$ cat config.mk
export PLATFORM = ihp-sg13g2
export DESIGN_NAME = multi_door_controller
export DESIGN_NICKNAME = d
export VERILOG_FILES = /design/src/rtl/door_ctrl_pkg.sv /design/src/rtl/door_channel.sv /design/src/rtl/multi_door_controller.sv
export SDC_FILE = /design/constraint.sdc
export NUM_CORES = 1
export LEC_CHECK = 0
export BUFFER_PORTS_ARGS = -buffer_cell sg13g2_buf_2
export CAP_MARGIN = 20
export CELL_PAD_IN_SITES_DETAIL_PLACEMENT = 1
export CELL_PAD_IN_SITES_GLOBAL_PLACEMENT = 1
export CORE_UTILIZATION = 25
export CTS_BUF_LIST = sg13g2_buf_8
export CTS_CLUSTER_SIZE = 5
export DETAILED_ROUTE_END_ITERATION = 12
export HOLD_SLACK_MARGIN = 0.06
export MAX_ROUTING_LAYER = Metal4
export PLACE_DENSITY = 0.59
export SYNTH_ARGS = -nofsm -noshare
export SYNTH_HDL_FRONTEND = slang
export SYNTH_SLANG_ARGS = --single-unit
$ cat constraint.sdc
create_clock -name CLK -period 1.8 [get_ports CLK]
set_input_delay 0.18 -clock CLK [delete_from_list [all_inputs] [get_ports CLK]]
set_output_delay 0.18 -clock CLK [all_outputs]
set_load 0.1 [all_outputs]
$ cat src/rtl/door_ctrl_pkg.sv
// Shared types for the multi-door controller: per-door state encoding and motion direction.
package door_ctrl_pkg;

    typedef enum logic [1:0] {
        IDLE  = 2'b00,
        MV_UP = 2'b01,
        MV_DN = 2'b10,
        FAULT = 2'b11
    } door_state_e;

    localparam logic DIR_UP = 1'b1;
    localparam logic DIR_DN = 1'b0;

    function automatic int max_int(input int a, input int b);
        return (a > b) ? a : b;
    endfunction

endpackage

$ cat src/rtl/door_channel.sv
// One garage door: edge-detected activate, IDLE/MV_UP/MV_DN/FAULT FSM, travel timer and direction memory.
// Optional timed auto-close of an idle open door is built only when DOOR_AUTO_CLOSE_EN is defined.
//
// state | meaning
// IDLE  | motors off, waiting for a command (or auto-close timeout)
// MV_UP | open motor driven until UP_Max, timeout, or stop command
// MV_DN | close motor driven until DN_Max, timeout, obstruction or stop
// FAULT | motors off, held until clr_fault
module door_channel
    import door_ctrl_pkg::*;
#(
    parameter int TRAVEL_TIMEOUT    = 1024,
    parameter int AUTO_CLOSE_CYCLES = 4096
) (
    input  logic clk,
    input  logic rst,
    input  logic activate,
    input  logic up_max,
    input  logic dn_max,
    input  logic obstruct,
    input  logic clr_fault,
    output logic up_m,
    output logic dn_m,
    output logic fault
);

    localparam int CNT_W = $clog2(max_int(TRAVEL_TIMEOUT, AUTO_CLOSE_CYCLES) + 1);
    localparam logic [CNT_W-1:0] TRAVEL_LAST = CNT_W'(TRAVEL_TIMEOUT - 1);
`ifdef DOOR_AUTO_CLOSE_EN
    localparam logic [CNT_W-1:0] AUTO_LAST = CNT_W'(AUTO_CLOSE_CYCLES - 1);
`endif

    door_state_e      state, next_state;
    logic             act_q;
    logic             cmd;
    logic             last_dir, next_dir;
    logic [CNT_W-1:0] cnt, next_cnt;
    logic             moving_next;

    // act_q resets high so a button held through reset release is not a command
    assign cmd = activate & ~act_q;

    always_ff @(posedge clk or posedge rst) begin
        if (rst) begin
            state    <= IDLE;
            act_q    <= 1'b1;
            last_dir <= DIR_DN;
            cnt      <= '0;
        end else begin
            state    <= next_state;
            act_q    <= activate;
            last_dir <= next_dir;
            cnt      <= next_cnt;
        end
    end

    always_comb begin
        next_state = state;
        case (state)
            IDLE: begin
                if (cmd) begin
                    if (up_max && dn_max)
                        next_state = FAULT;
                    else if (dn_max)
                        next_state = MV_UP;
                    else if (up_max) begin
                        if (!obstruct)
                            next_state = MV_DN;
                    end else if (last_dir == DIR_DN)
                        next_state = MV_UP;
                    else if (!obstruct)
                        next_state = MV_DN;
                end
`ifdef DOOR_AUTO_CLOSE_EN
                else if (up_max && !obstruct && cnt == AUTO_LAST)
                    next_state = MV_DN;
`endif
            end
            MV_UP: begin
                if (up_max && dn_max)
                    next_state = FAULT;
                else if (up_max)
                    next_state = IDLE;
                else if (cnt == TRAVEL_LAST)
                    next_state = FAULT;
                else if (cmd)
                    next_state = IDLE;
            end
            MV_DN: begin
                if (up_max && dn_max)
                    next_state = FAULT;
                else if (dn_max)
                    next_state = IDLE;
                else if (cnt == TRAVEL_LAST)
                    next_state = FAULT;
                else if (obstruct)
                    next_state = MV_UP;
                else if (cmd)
                    next_state = IDLE;
            end
            FAULT: begin
                if (clr_fault)
                    next_state = IDLE;
            end
            default: next_state = IDLE;
        endcase
    end

    assign moving_next = (next_state == MV_UP) || (next_state == MV_DN);

    always_comb begin
        next_dir = last_dir;
        if (next_state == MV_UP)
            next_dir = DIR_UP;
        else if (next_state == MV_DN)
            next_dir = DIR_DN;
    end

    // Counter restarts on any state change, so a reversal gets a full travel budget
    always_comb begin
        next_cnt = '0;
        if (moving_next && next_state == state)
            next_cnt = cnt + CNT_W'(1);
`ifdef DOOR_AUTO_CLOSE_EN
        if (state == IDLE && next_state == IDLE && up_max && !obstruct && !cmd)
            next_cnt = cnt + CNT_W'(1);
`endif
    end

    assign up_m  = (state == MV_UP);
    assign dn_m  = (state == MV_DN);
    assign fault = (state == FAULT);

endmodule

$ cat src/rtl/multi_door_controller.sv
// NUM_DOORS independent door channels sharing one clock and reset; per-door outputs are bit-concatenated.
// Build with DOOR_AUTO_CLOSE_EN defined to add timed auto-close to every channel.
module multi_door_controller
    import door_ctrl_pkg::*;
#(
    parameter int NUM_DOORS         = 2,
    parameter int TRAVEL_TIMEOUT    = 1024,
    parameter int AUTO_CLOSE_CYCLES = 4096
) (
    input  logic                 CLK,
    input  logic                 RST,
    input  logic [NUM_DOORS-1:0] Activate,
    input  logic [NUM_DOORS-1:0] UP_Max,
    input  logic [NUM_DOORS-1:0] DN_Max,
    input  logic [NUM_DOORS-1:0] Obstruct,
    input  logic [NUM_DOORS-1:0] Clr_Fault,
    output logic [NUM_DOORS-1:0] UP_M,
    output logic [NUM_DOORS-1:0] DN_M,
    output logic [NUM_DOORS-1:0] Fault
);

    for (genvar i = 0; i < NUM_DOORS; i++) begin : g_door
        door_channel #(
            .TRAVEL_TIMEOUT   (TRAVEL_TIMEOUT),
            .AUTO_CLOSE_CYCLES(AUTO_CLOSE_CYCLES)
        ) u_channel (
            .clk      (CLK),
            .rst      (RST),
            .activate (Activate[i]),
            .up_max   (UP_Max[i]),
            .dn_max   (DN_Max[i]),
            .obstruct (Obstruct[i]),
            .clr_fault(Clr_Fault[i]),
            .up_m     (UP_M[i]),
            .dn_m     (DN_M[i]),
            .fault    (Fault[i])
        );
    end

endmodule

==> results of run 1 <==
[final timing paths]
kind | start | endpoint | slack (ns) | depth (start not counted)
worst max-delay path | g_door[1].u_channel.cnt[0] | g_door[1].u_channel.cnt[1] | 0.22 | 7
worst min-delay path | Activate[0] | g_door[0].u_channel.act_q | 0.13 | 2
worst max register to register | g_door[1].u_channel.cnt[0] | g_door[1].u_channel.cnt[1] | 0.22 | 7
worst min register to register | g_door[0].u_channel.last_dir | g_door[0].u_channel.last_dir | 0.30 | 2
max in group asynchronous | RST | g_door[1].u_channel.cnt[0] | 1.02 | 4
min in group asynchronous | RST | g_door[0].u_channel.act_q | 0.27 | 2
[Yosys cell counts (all sizes together)]
master   n  area (um^2)
nor2    23          174
nand3b   2         25.4
and2     4         36.3
nor3     6         54.4
nand4    4         43.5
nand2   19          138
nand2b   8         78.0
a22oi    2         21.7
mux2     2         38.1
xnor2   11          160
inv     14         76.2
and4     2         29.0
nor2b    6         54.4
a21oi   22          254
or2      1         9.07
xor2    13          189
nor4     3         54.4
a221oi   3         43.5
buf      9         99.8
or3      3         38.1
dfrbpq  34         1670
a21o     4         50.8
o21ai    9         81.6
and3     2         25.4
nand3    7         63.5
[layout by cell type, fill, tap and decap left out, types with 2 or more instances in the layout]
cell,instances
nor2b_1,6
dfrbpq_1,34
or3_1,3
a221oi_1,3
a21o_1,4
xnor2_1,11
buf_2,19
nor2_1,21
a22oi_1,2
a21oi_1,12
nand3_1,7
nand4_1,4
xor2_1,13
nand2_1,19
buf_8,9
inv_1,20
nor3_1,6
a21oi_2,10
and3_1,2
and2_1,4
nand3b_1,2
nor4_2,2
nand2b_1,7
buf_1,11
nor2_2,2
o21ai_1,9
and4_1,2
[cells by family (layout without fill, tap and decap cells)]
| logic type | after synthesis | in the layout |
|---|---|---|
| AO/OA/AOI/OAI | 40 | 40 |
| flip-flops | 34 | 34 |
| buffers and inverters | 23 | 59 |
| AND/OR/NAND/NOR | 90 | 90 |
| XOR/XNOR | 24 | 24 |
| multiplexers | 2 | 2 |
[state kept, by name, indices dropped and copies added, names as in the netlist]
signal / count
g_door.u_channel.last_dir: 2
g_door.u_channel.act_q: 2
g_door.u_channel.cnt: 26
g_door.u_channel.state: 4
[critical path, stage by stage (launching register included)]
cell,delay [ns]
dfrbpq_1,0.23
nand4_1,0.20
nor4_2,0.25
nand3b_1,0.14
a221oi_1,0.14
nand2b_2,0.25
buf_2,0.17
a21oi_1,0.08
[layout make-up]
class,instances,area share
sequential,34,0.427
multi-input combinational,156,0.426
timing repair buffer,30,0.0647
clock buffer,9,0.0544
inverter,14,0.0195
clock inverter,6,0.00837
[through the flow]
step / setup slack (ns) / hold WS (ns)
detailed placement: 0.209 / 0.298
global route: 0.0340 / 0.119
finish: 0.222 / 0.130
global placement: 0.265 / 0.298
CTS: 0.194 / 0.121
floorplan: 0.527 / 0.231
[metal layers]
metal / vias to the layer above / GRT usage
Metal5: - / -
Metal4: 0 / 0
Metal3: 2 / 0.0511
Metal2: 656 / 0.0962
Metal1: 817 / -
[power breakdown]
group | switching (uW) | internal, uW | total [uW]
clock | 211 | 376 | 588
combinational | 392 | 184 | 577
sequential | 67.3 | 1140 | 1210
==> results.sh, run 1 <==
export IMPL_hold_class="primary input to flip-flop"
export IMPL_grt_usage=0.0493
export IMPL_place_area_um2=3660
export IMPL_arrival_ns=1.62
export IMPL_die_y_um=153
export IMPL_avgViaCountPerCell=5.92
export IMPL_synth_comb_area_leader="simple AND/OR/NAND/NOR gates"
export IMPL_antenna_found_initial=0
export IMPL_syn_area_um2=3500
export IMPL_vias=1475
export IMPL_post_route_period_util=0.877
export IMPL_hold_buffers=0
export IMPL_final_util=0.291
export IMPL_synth_compound_area_share=0.129
export IMPL_crit_type="flip-flop to flip-flop"
export IMPL_drt_pass1_iter_count=4
export IMPL_stdcell_count=249
export IMPL_ff_latch_area_um2=1670
export IMPL_ys_warnings_count=1
export IMPL_peakVddDrop_uv=5160
export IMPL_dp_hpwl_um=4380
export IMPL_slew_headroom=0.899
export IMPL_tightest_slew_ns=0.254
export IMPL_ios=18
export IMPL_avgSynthCellArea_um2=16.4
export IMPL_p_per_area_nw_per_um2=608
export IMPL_min_period_ns=1.58
export IMPL_wl_metal3_um=2340
export IMPL_tns_ns=0
export IMPL_finClkSkew_ns=0.00228
export IMPL_cts_resized=0
export IMPL_crit_path_max_fanout=8
export IMPL_overflow=0
export IMPL_slew_violations=0
export IMPL_wirelength_um=5780
export IMPL_critPathRequiredTime_ns=1.84
export IMPL_die_x_um=153
export IMPL_p_leak_uw=0.584
export IMPL_grt_max_degree=9
export IMPL_yosys_area_share_simple=0.235
export IMPL_synth_seq_cells=34
export IMPL_synth_mux_area_frac=0.0109
export IMPL_start_util=0.262
export IMPL_post_cts_setup_buffers=0
export IMPL_taps=0
export IMPL_synth_seq_area_share=0.475
export IMPL_rsz0062_at_grt="no"
export IMPL_ant_nets=0
export IMPL_num_rows=30
export IMPL_nFillCells=982
export IMPL_final_area_um2=3900
export IMPL_drv_cap=0
export IMPL_outcome="completed"
export IMPL_drt_iter0_markers=63
export IMPL_drv_fanout=0
export IMPL_finalHoldViolations=0
export IMPL_drc=0
export IMPL_port_buffers=17
export IMPL_timing_fmax_mhz=634
export IMPL_synth_cell_types=32
export IMPL_total_power_uw=2370
export IMPL_metal2Wirelength_um=3430
export IMPL_core_um2=13400
export IMPL_grt_pass1_wl_um=9610
export IMPL_clock_sinks=34
export IMPL_setup_violations=0
export IMPL_top_layer_used="Metal4"
export IMPL_cp_end_kind="flip-flop"
export IMPL_gp_congestion=0.537
export IMPL_cts_buffers=9
export IMPL_clk_pin_slew_worst_paths_ns=0.03
export IMPL_dieArea_um2=23500
export IMPL_cts_max_path_buffers=2
export IMPL_syn_num_nets=225
export IMPL_synth_xor_area_frac=0.0994
export IMPL_htreeDepth=3
export IMPL_syn_to_final_growth_pct=11.3
export IMPL_syn_inst=213
export IMPL_clk_latency_ns=0.17
export IMPL_cts_root_buffer="buf_8"
export IMPL_dr_wl_metal4_um=11
export IMPL_layout_nets=257
export IMPL_multi_input_area_um2=1660
export IMPL_routedWlPerCell_um=23.2
export IMPL_cts_tree="built"
export IMPL_drive_gt1_frac=0.177
export IMPL_crit_path_start_kind="flip-flop"
export IMPL_place_inst=234
export IMPL_n_antenna_cell=0
export IMPL_grt_pass1_vias=1615
No activity file was read; power rests on OpenSTA's default activity.
==> run 2: changes to the inputs <==
--- a/config.mk
+++ b/config.mk
@@ -9,13 +9,13 @@
 export CAP_MARGIN = 20
 export CELL_PAD_IN_SITES_DETAIL_PLACEMENT = 1
 export CELL_PAD_IN_SITES_GLOBAL_PLACEMENT = 1
-export CORE_UTILIZATION = 25
+export CORE_UTILIZATION = 45
 export CTS_BUF_LIST = sg13g2_buf_8
 export CTS_CLUSTER_SIZE = 5
 export DETAILED_ROUTE_END_ITERATION = 12
 export HOLD_SLACK_MARGIN = 0.06
 export MAX_ROUTING_LAYER = Metal4
-export PLACE_DENSITY = 0.59
+export PLACE_DENSITY = 0.89
 export SYNTH_ARGS = -nofsm -noshare
 export SYNTH_HDL_FRONTEND = slang
 export SYNTH_SLANG_ARGS = --single-unit
==> run 2 against run 1 <==
Against the previous run:
- largest cell class unchanged
- clock skew shrank 0.0012 ns
- wire length grew 0.28%
- register-to-register slack lost 0.04 ns
- fmax shrank 2.7%
- sequential share of layout area grew 0.14 points
- worst hold slack gained 0.0049 ns
- largest power group unchanged
- critical path type unchanged
- global-route usage grew 2.9 points
==> results.sh, run 2 (synthesized netlist as in run 1, its figures left out) <==
export IMPL_hold_class="primary input to flip-flop"
export IMPL_place_area_um2=3640
export IMPL_hold_start="Activate[0]"
export IMPL_final_cell_mix="34 x dfrbpq_1, 21 x nor2_1, 20 x inv_1, 20 x buf_2, 19 x nand2_1"
export IMPL_grt_max_degree=9
export IMPL_antenna_found_initial=0
export IMPL_drv_cap=0
export IMPL_ios=18
export IMPL_cts_resized=0
export IMPL_taps=0
export IMPL_tns_ns=0
export IMPL_post_route_period_util=0.902
export IMPL_outcome="completed"
export IMPL_hold_depth=2
export IMPL_final_area_um2=3890
export IMPL_clock_sinks=34
export IMPL_die_y_um=123
export IMPL_drt_iter0_markers=54
export IMPL_slew_violations=0
export IMPL_layout_nets=254
export IMPL_overflow=0
export IMPL_rsz0062_at_grt="no"
export IMPL_crit_type="flip-flop to flip-flop"
export IMPL_tightest_slew_ns=0.308
export IMPL_n_antenna_cell=0
export IMPL_drc=0
export IMPL_ant_nets=0
export IMPL_wirelength_um=5800
export IMPL_crit_path_max_fanout=8
export IMPL_final_common_cell="dfrbpq_1"
export IMPL_routedWlPerCell_um=23.6
export IMPL_r2r_start="g_door[1].u_channel.cnt[1]"
export IMPL_drv_fanout=0
export IMPL_die_x_um=123
export IMPL_grt_usage=0.0785
export IMPL_arrival_ns=1.66
export IMPL_largest_reg_flops=26
export IMPL_place_inst=231
export IMPL_timing_fmax_mhz=616
export IMPL_drt_pass1_iter_count=4
export IMPL_cts_tree="built"
export IMPL_r2r_cells=7
export IMPL_top_regs="g_door.u_channel.cnt x26, g_door.u_channel.state x4"
export IMPL_dieArea_um2=15200
export IMPL_num_rows=22
export IMPL_htreeDepth=3
export IMPL_drive_gt1_frac=0.187
export IMPL_setup_violations=0
export IMPL_port_buffers=17
export IMPL_worstReg2RegEnd="g_door[1].u_channel.cnt[3]"
export IMPL_clk_latency_ns=0.16
export IMPL_syn_to_final_growth_pct=11.0
export IMPL_r2r_slack_ns=0.18
export IMPL_core_um2=7300
export IMPL_cts_root_buffer="buf_8"
export IMPL_cp_end_kind="flip-flop"
export IMPL_min_period_ns=1.62
export IMPL_total_power_uw=2380
export IMPL_largest_register="g_door.u_channel.cnt"
export IMPL_grt_pass1_wl_um=10100
export IMPL_p_leak_uw=0.206
export IMPL_hold_buffers=0
export IMPL_peakVddDrop_uv=4580
export IMPL_critPathRequiredTime_ns=1.84
export IMPL_p_per_area_nw_per_um2=612
export IMPL_cts_max_path_buffers=2
export IMPL_cts_buffers=9
export IMPL_finalHoldViolations=0
export IMPL_gp_congestion=0.579
export IMPL_vias=1469
export IMPL_grt_pass1_vias=1640
export IMPL_dp_hpwl_um=4480
export IMPL_crit_path_start_kind="flip-flop"
export IMPL_post_cts_setup_buffers=0
export IMPL_stdcell_count=246
export IMPL_start_util=0.480
export IMPL_clk_pin_slew_worst_paths_ns=0.03
export IMPL_slew_headroom=0.877
export IMPL_worstHoldEndpoint="g_door[0].u_channel.act_q"
export IMPL_avgViaCountPerCell=5.97
export IMPL_finClkSkew_ns=0.00112
[run 2: how the worst max path moves through the flow]
stage                                     from                          end  slack [ns]  cells after the start
global placement    g_door[1].u_channel.cnt[0]   g_door[1].u_channel.cnt[0]        0.31                      7
CTS                 g_door[1].u_channel.cnt[0]   g_door[1].u_channel.cnt[0]        0.18                      7
global route        g_door[1].u_channel.cnt[0]   g_door[1].u_channel.cnt[1]        0.03                      7
detailed placement  g_door[1].u_channel.cnt[1]   g_door[1].u_channel.cnt[0]        0.21                      7
floorplan           g_door[1].u_channel.cnt[1]  g_door[1].u_channel.cnt[10]        0.53                      7
finish              g_door[1].u_channel.cnt[1]   g_door[1].u_channel.cnt[3]        0.18                      7
[run 2: layout make-up]
cell class,instances,area [um^2]
Fill cell,495,3420
Inverter,14,76.2
Timing Repair Buffer,27,240
Multi-Input combinational cell,156,1660
Clock inverter,6,32.7
Sequential cell,34,1670
Clock buffer,9,212
[run 2: report_power, final]
| group | total, uW | switching, uW | internal, uW |
|---|---|---|---|
| combinational | 588 | 403 | 185 |
| clock | 585 | 209 | 376 |
| sequential | 1210 | 69.4 | 1140 |
[run 2: critical path, stage by stage (launching register included)]
cell and delay [ns]:
dfrbpq_1 0.23, nand4_1 0.23, nor4_2 0.25, nand3b_1 0.14, a221oi_1 0.16, nand2b_2 0.24, buf_2 0.18, a21oi_2 0.08
[run 2: stage by stage]
step | hold WS, ns | setup slack [ns] | utilization
global placement | 0.287 | 0.312 | 0.499
floorplan | 0.231 | 0.527 | -
detailed placement | 0.309 | 0.209 | 0.499
finish | 0.135 | 0.177 | 0.532
global route | 0.136 | 0.0336 | 0.532
CTS | 0.132 | 0.181 | 0.532
[run 2: per-layer routing]
layer / part of all wire / GRT usage / wire (um)
Metal2: 0.61 / 0.152 / 3550
Metal3: 0.39 / 0.0821 / 2240
Metal4: 0.0016 / 0 / 9
Metal5: 0 / - / 0
==> run 3: changes to the inputs <==
--- a/config.mk
+++ b/config.mk
@@ -9,6 +9,7 @@
 export CAP_MARGIN = 20
 export CELL_PAD_IN_SITES_DETAIL_PLACEMENT = 1
 export CELL_PAD_IN_SITES_GLOBAL_PLACEMENT = 1
+export CORE_MARGIN = 20
 export CORE_UTILIZATION = 45
 export CTS_BUF_LIST = sg13g2_buf_8
 export CTS_CLUSTER_SIZE = 5
@@ -19,3 +20,4 @@
 export SYNTH_ARGS = -nofsm -noshare
 export SYNTH_HDL_FRONTEND = slang
 export SYNTH_SLANG_ARGS = --single-unit
+export TNS_END_PERCENT = 50
==> run 3 against run 2 <==
Against the previous run:
- worst hold slack got worse by 0.0046 ns
- die area increased by 8.3%
- sequential power about the same
- non-clock buffer count increased by 1
- sequential share of layout area about the same
- combinational power decreased by 1%
- clock skew increased by 0.0011 ns
- final cell count increased by 0.41%
- flip-flop and latch count unchanged
- clock power increased by 0.9%
- cell area about the same
- critical endpoint is now g_door[1].u_channel.cnt[1]
- largest cell class unchanged
- largest power group unchanged
- highest routed layer unchanged
==> results.sh, run 3 (synthesized netlist as in run 1, its figures left out) <==
export IMPL_htreeDepth=3
export IMPL_p_sw_frac=0.286
export IMPL_syn_to_final_growth_pct=10.9
export IMPL_final_cell_mix="34 x dfrbpq_1, 21 x nor2_1, 20 x inv_1"
export IMPL_stdcell_count=247
export IMPL_outcome="completed"
export IMPL_crit_type="flip-flop to flip-flop"
export IMPL_critPathRequiredTime_ns=1.84
export IMPL_p_leak_uw=0.206
export IMPL_drc=0
export IMPL_die_y_um=128
export IMPL_slew_violations=0
export IMPL_cts_root_buffer="buf_8"
export IMPL_slew_headroom=0.890
export IMPL_final_common_cell="dfrbpq_1"
export IMPL_vias=1464
export IMPL_multi_input_area_um2=1660
export IMPL_overflow=0
export IMPL_antenna_found_initial=0
export IMPL_grt_usage=0.0722
export IMPL_clock_sinks=34
export IMPL_ios=18
export IMPL_arrival_ns=1.63
export IMPL_max_stage_delay_ns=0.25
export IMPL_final_util=0.532
export IMPL_largest_reg_flops=26
export IMPL_cp_end_kind="flip-flop"
export IMPL_layout_nets=255
export IMPL_taps=0
export IMPL_worstPathCellList="nand4_1 > nor4_2 > nand3b_1 > a221oi_1 > nand2b_2 > buf_2 > a21oi_1"
export IMPL_setup_violations=0
export IMPL_p_clk_frac=0.248
export IMPL_ant_nets=0
export IMPL_port_buffers=17
export IMPL_drt_iter0_markers=62
export IMPL_crit_family="simple AND/OR/NAND/NOR gates"
export IMPL_critPathSlowestCell="nor4_2"
export IMPL_post_route_period_util=0.882
export IMPL_crit_path_max_fanout=8
export IMPL_top_regs="g_door.u_channel.cnt x26, g_door.u_channel.state x4"
export IMPL_cts_max_path_buffers=2
export IMPL_n_antenna_cell=0
export IMPL_cts_tree="built"
export IMPL_dp_hpwl_um=4350
export IMPL_r2r_slack_ns=0.21
export IMPL_timing_fmax_mhz=630
export IMPL_dieArea_um2=16400
export IMPL_core_um2=7300
export IMPL_die_x_um=128
export IMPL_num_rows=22
export IMPL_cts_buffers=9
export IMPL_hold_buffers=0
export IMPL_drv_cap=0
export IMPL_largest_register="g_door.u_channel.cnt"
export IMPL_finClkSkew_ns=0.00222
export IMPL_p_per_area_nw_per_um2=612
export IMPL_p_sw_uw=681
export IMPL_drt_pass1_iter_count=4
export IMPL_crit_path_start_kind="flip-flop"
export IMPL_clk_pin_slew_worst_paths_ns=0.03
export IMPL_grt_max_degree=9
export IMPL_rsz0062_at_grt="no"
export IMPL_finalHoldViolations=0
export IMPL_cp_num_buf_inv=1
export IMPL_drive_gt1_frac=0.178
export IMPL_ff_latch_area_um2=1670
export IMPL_nFillCells=499
export IMPL_p_seq_frac=0.508
export IMPL_min_period_ns=1.59
export IMPL_grt_pass1_wl_um=9300
export IMPL_avgViaCountPerCell=5.93
export IMPL_peakVddDrop_uv=3210
export IMPL_wirelength_um=5720
export IMPL_start_util=0.480
export IMPL_internal_power_uw=1700
export IMPL_clk_latency_ns=0.17
export IMPL_gp_congestion=0.553
export IMPL_place_inst=232
export IMPL_hold_class="primary input to flip-flop"
export IMPL_drv_fanout=0
export IMPL_combPwrFrac=0.244
export IMPL_routedWlPerCell_um=23.2
export IMPL_cts_resized=0
export IMPL_tightest_slew_ns=0.276
export IMPL_grt_pass1_vias=1544
export IMPL_tns_ns=0
export IMPL_post_cts_setup_buffers=0
-- run 3: cell count changes in the layout (fill, tap and decap cells not counted), sizes merged --
| cell | change |
|---|---|
| buf | +1 |
-- run 3: area by class of cell --
type / count / share of cell area
flip-flops and latches: 34 / 0.429
inverters: 14 / 0.0196
clock buffers: 9 / 0.0546
repair buffers: 28 / 0.0612
multi-input cells: 156 / 0.428
clock inverters: 6 / 0.00840
-- run 3: worst paths after layout --
kind                       depth (start not counted)                    startpoint                           end
min                                                2                   Activate[0]     g_door[0].u_channel.act_q
min in group asynchronous                          2                           RST  g_door[1].u_channel.state[1]
min reg2reg                                        2  g_door[0].u_channel.last_dir  g_door[0].u_channel.last_dir
max in group asynchronous                          4                           RST    g_door[1].u_channel.cnt[0]
max                                                7    g_door[1].u_channel.cnt[0]    g_door[1].u_channel.cnt[1]
max reg2reg                                        7    g_door[1].u_channel.cnt[0]    g_door[1].u_channel.cnt[1]
-- run 3: worst register-to-register path, delay by kind of cell (launching register included) --
family / cells / stage delay, ns
AO/OA/AOI/OAI: 2 / 0.21
buffers and inverters: 1 / 0.17
flip-flops: 1 / 0.23
AND/OR/NAND/NOR: 4 / 0.85
-- run 3: per-layer routing --
metal / share of wire / vias to the layer above / wire length, um / global-route usage
Metal1: - / 812 / - / -
Metal2: 0.61 / 644 / 3470 / 0.150
Metal3: 0.39 / 8 / 2230 / 0.0675
Metal4: 0.0047 / 0 / 27 / 0
Metal5: 0 / - / 0 / -
-- run 3: power groups by stage --
| stage | sequential, uW | clock (uW) | combinational (uW) |
|---|---|---|---|
| 3_5_place_dp | 1220 | 0 | 580 |
| 6_report | 1210 | 590 | 581 |
| 3_3_place_gp | 1210 | 0 | 571 |
| 2_1_floorplan | 1190 | 0 | 504 |
| 5_1_grt | 1220 | 636 | 626 |
| 4_1_cts | 1210 | 602 | 585 |
-- run 3: through the flow --
stage	total power, uW	hold WS (ns)	area, um^2	setup WS (ns)
after global routing	2480	0.128	3890	0.0982
after global placement	1780	0.287	3640	0.301
after CTS	2400	0.126	3890	0.198
final	2380	0.130	3890	0.213
after floorplan	1700	0.231	3500	0.527
after detailed placement	1800	0.292	3640	0.211
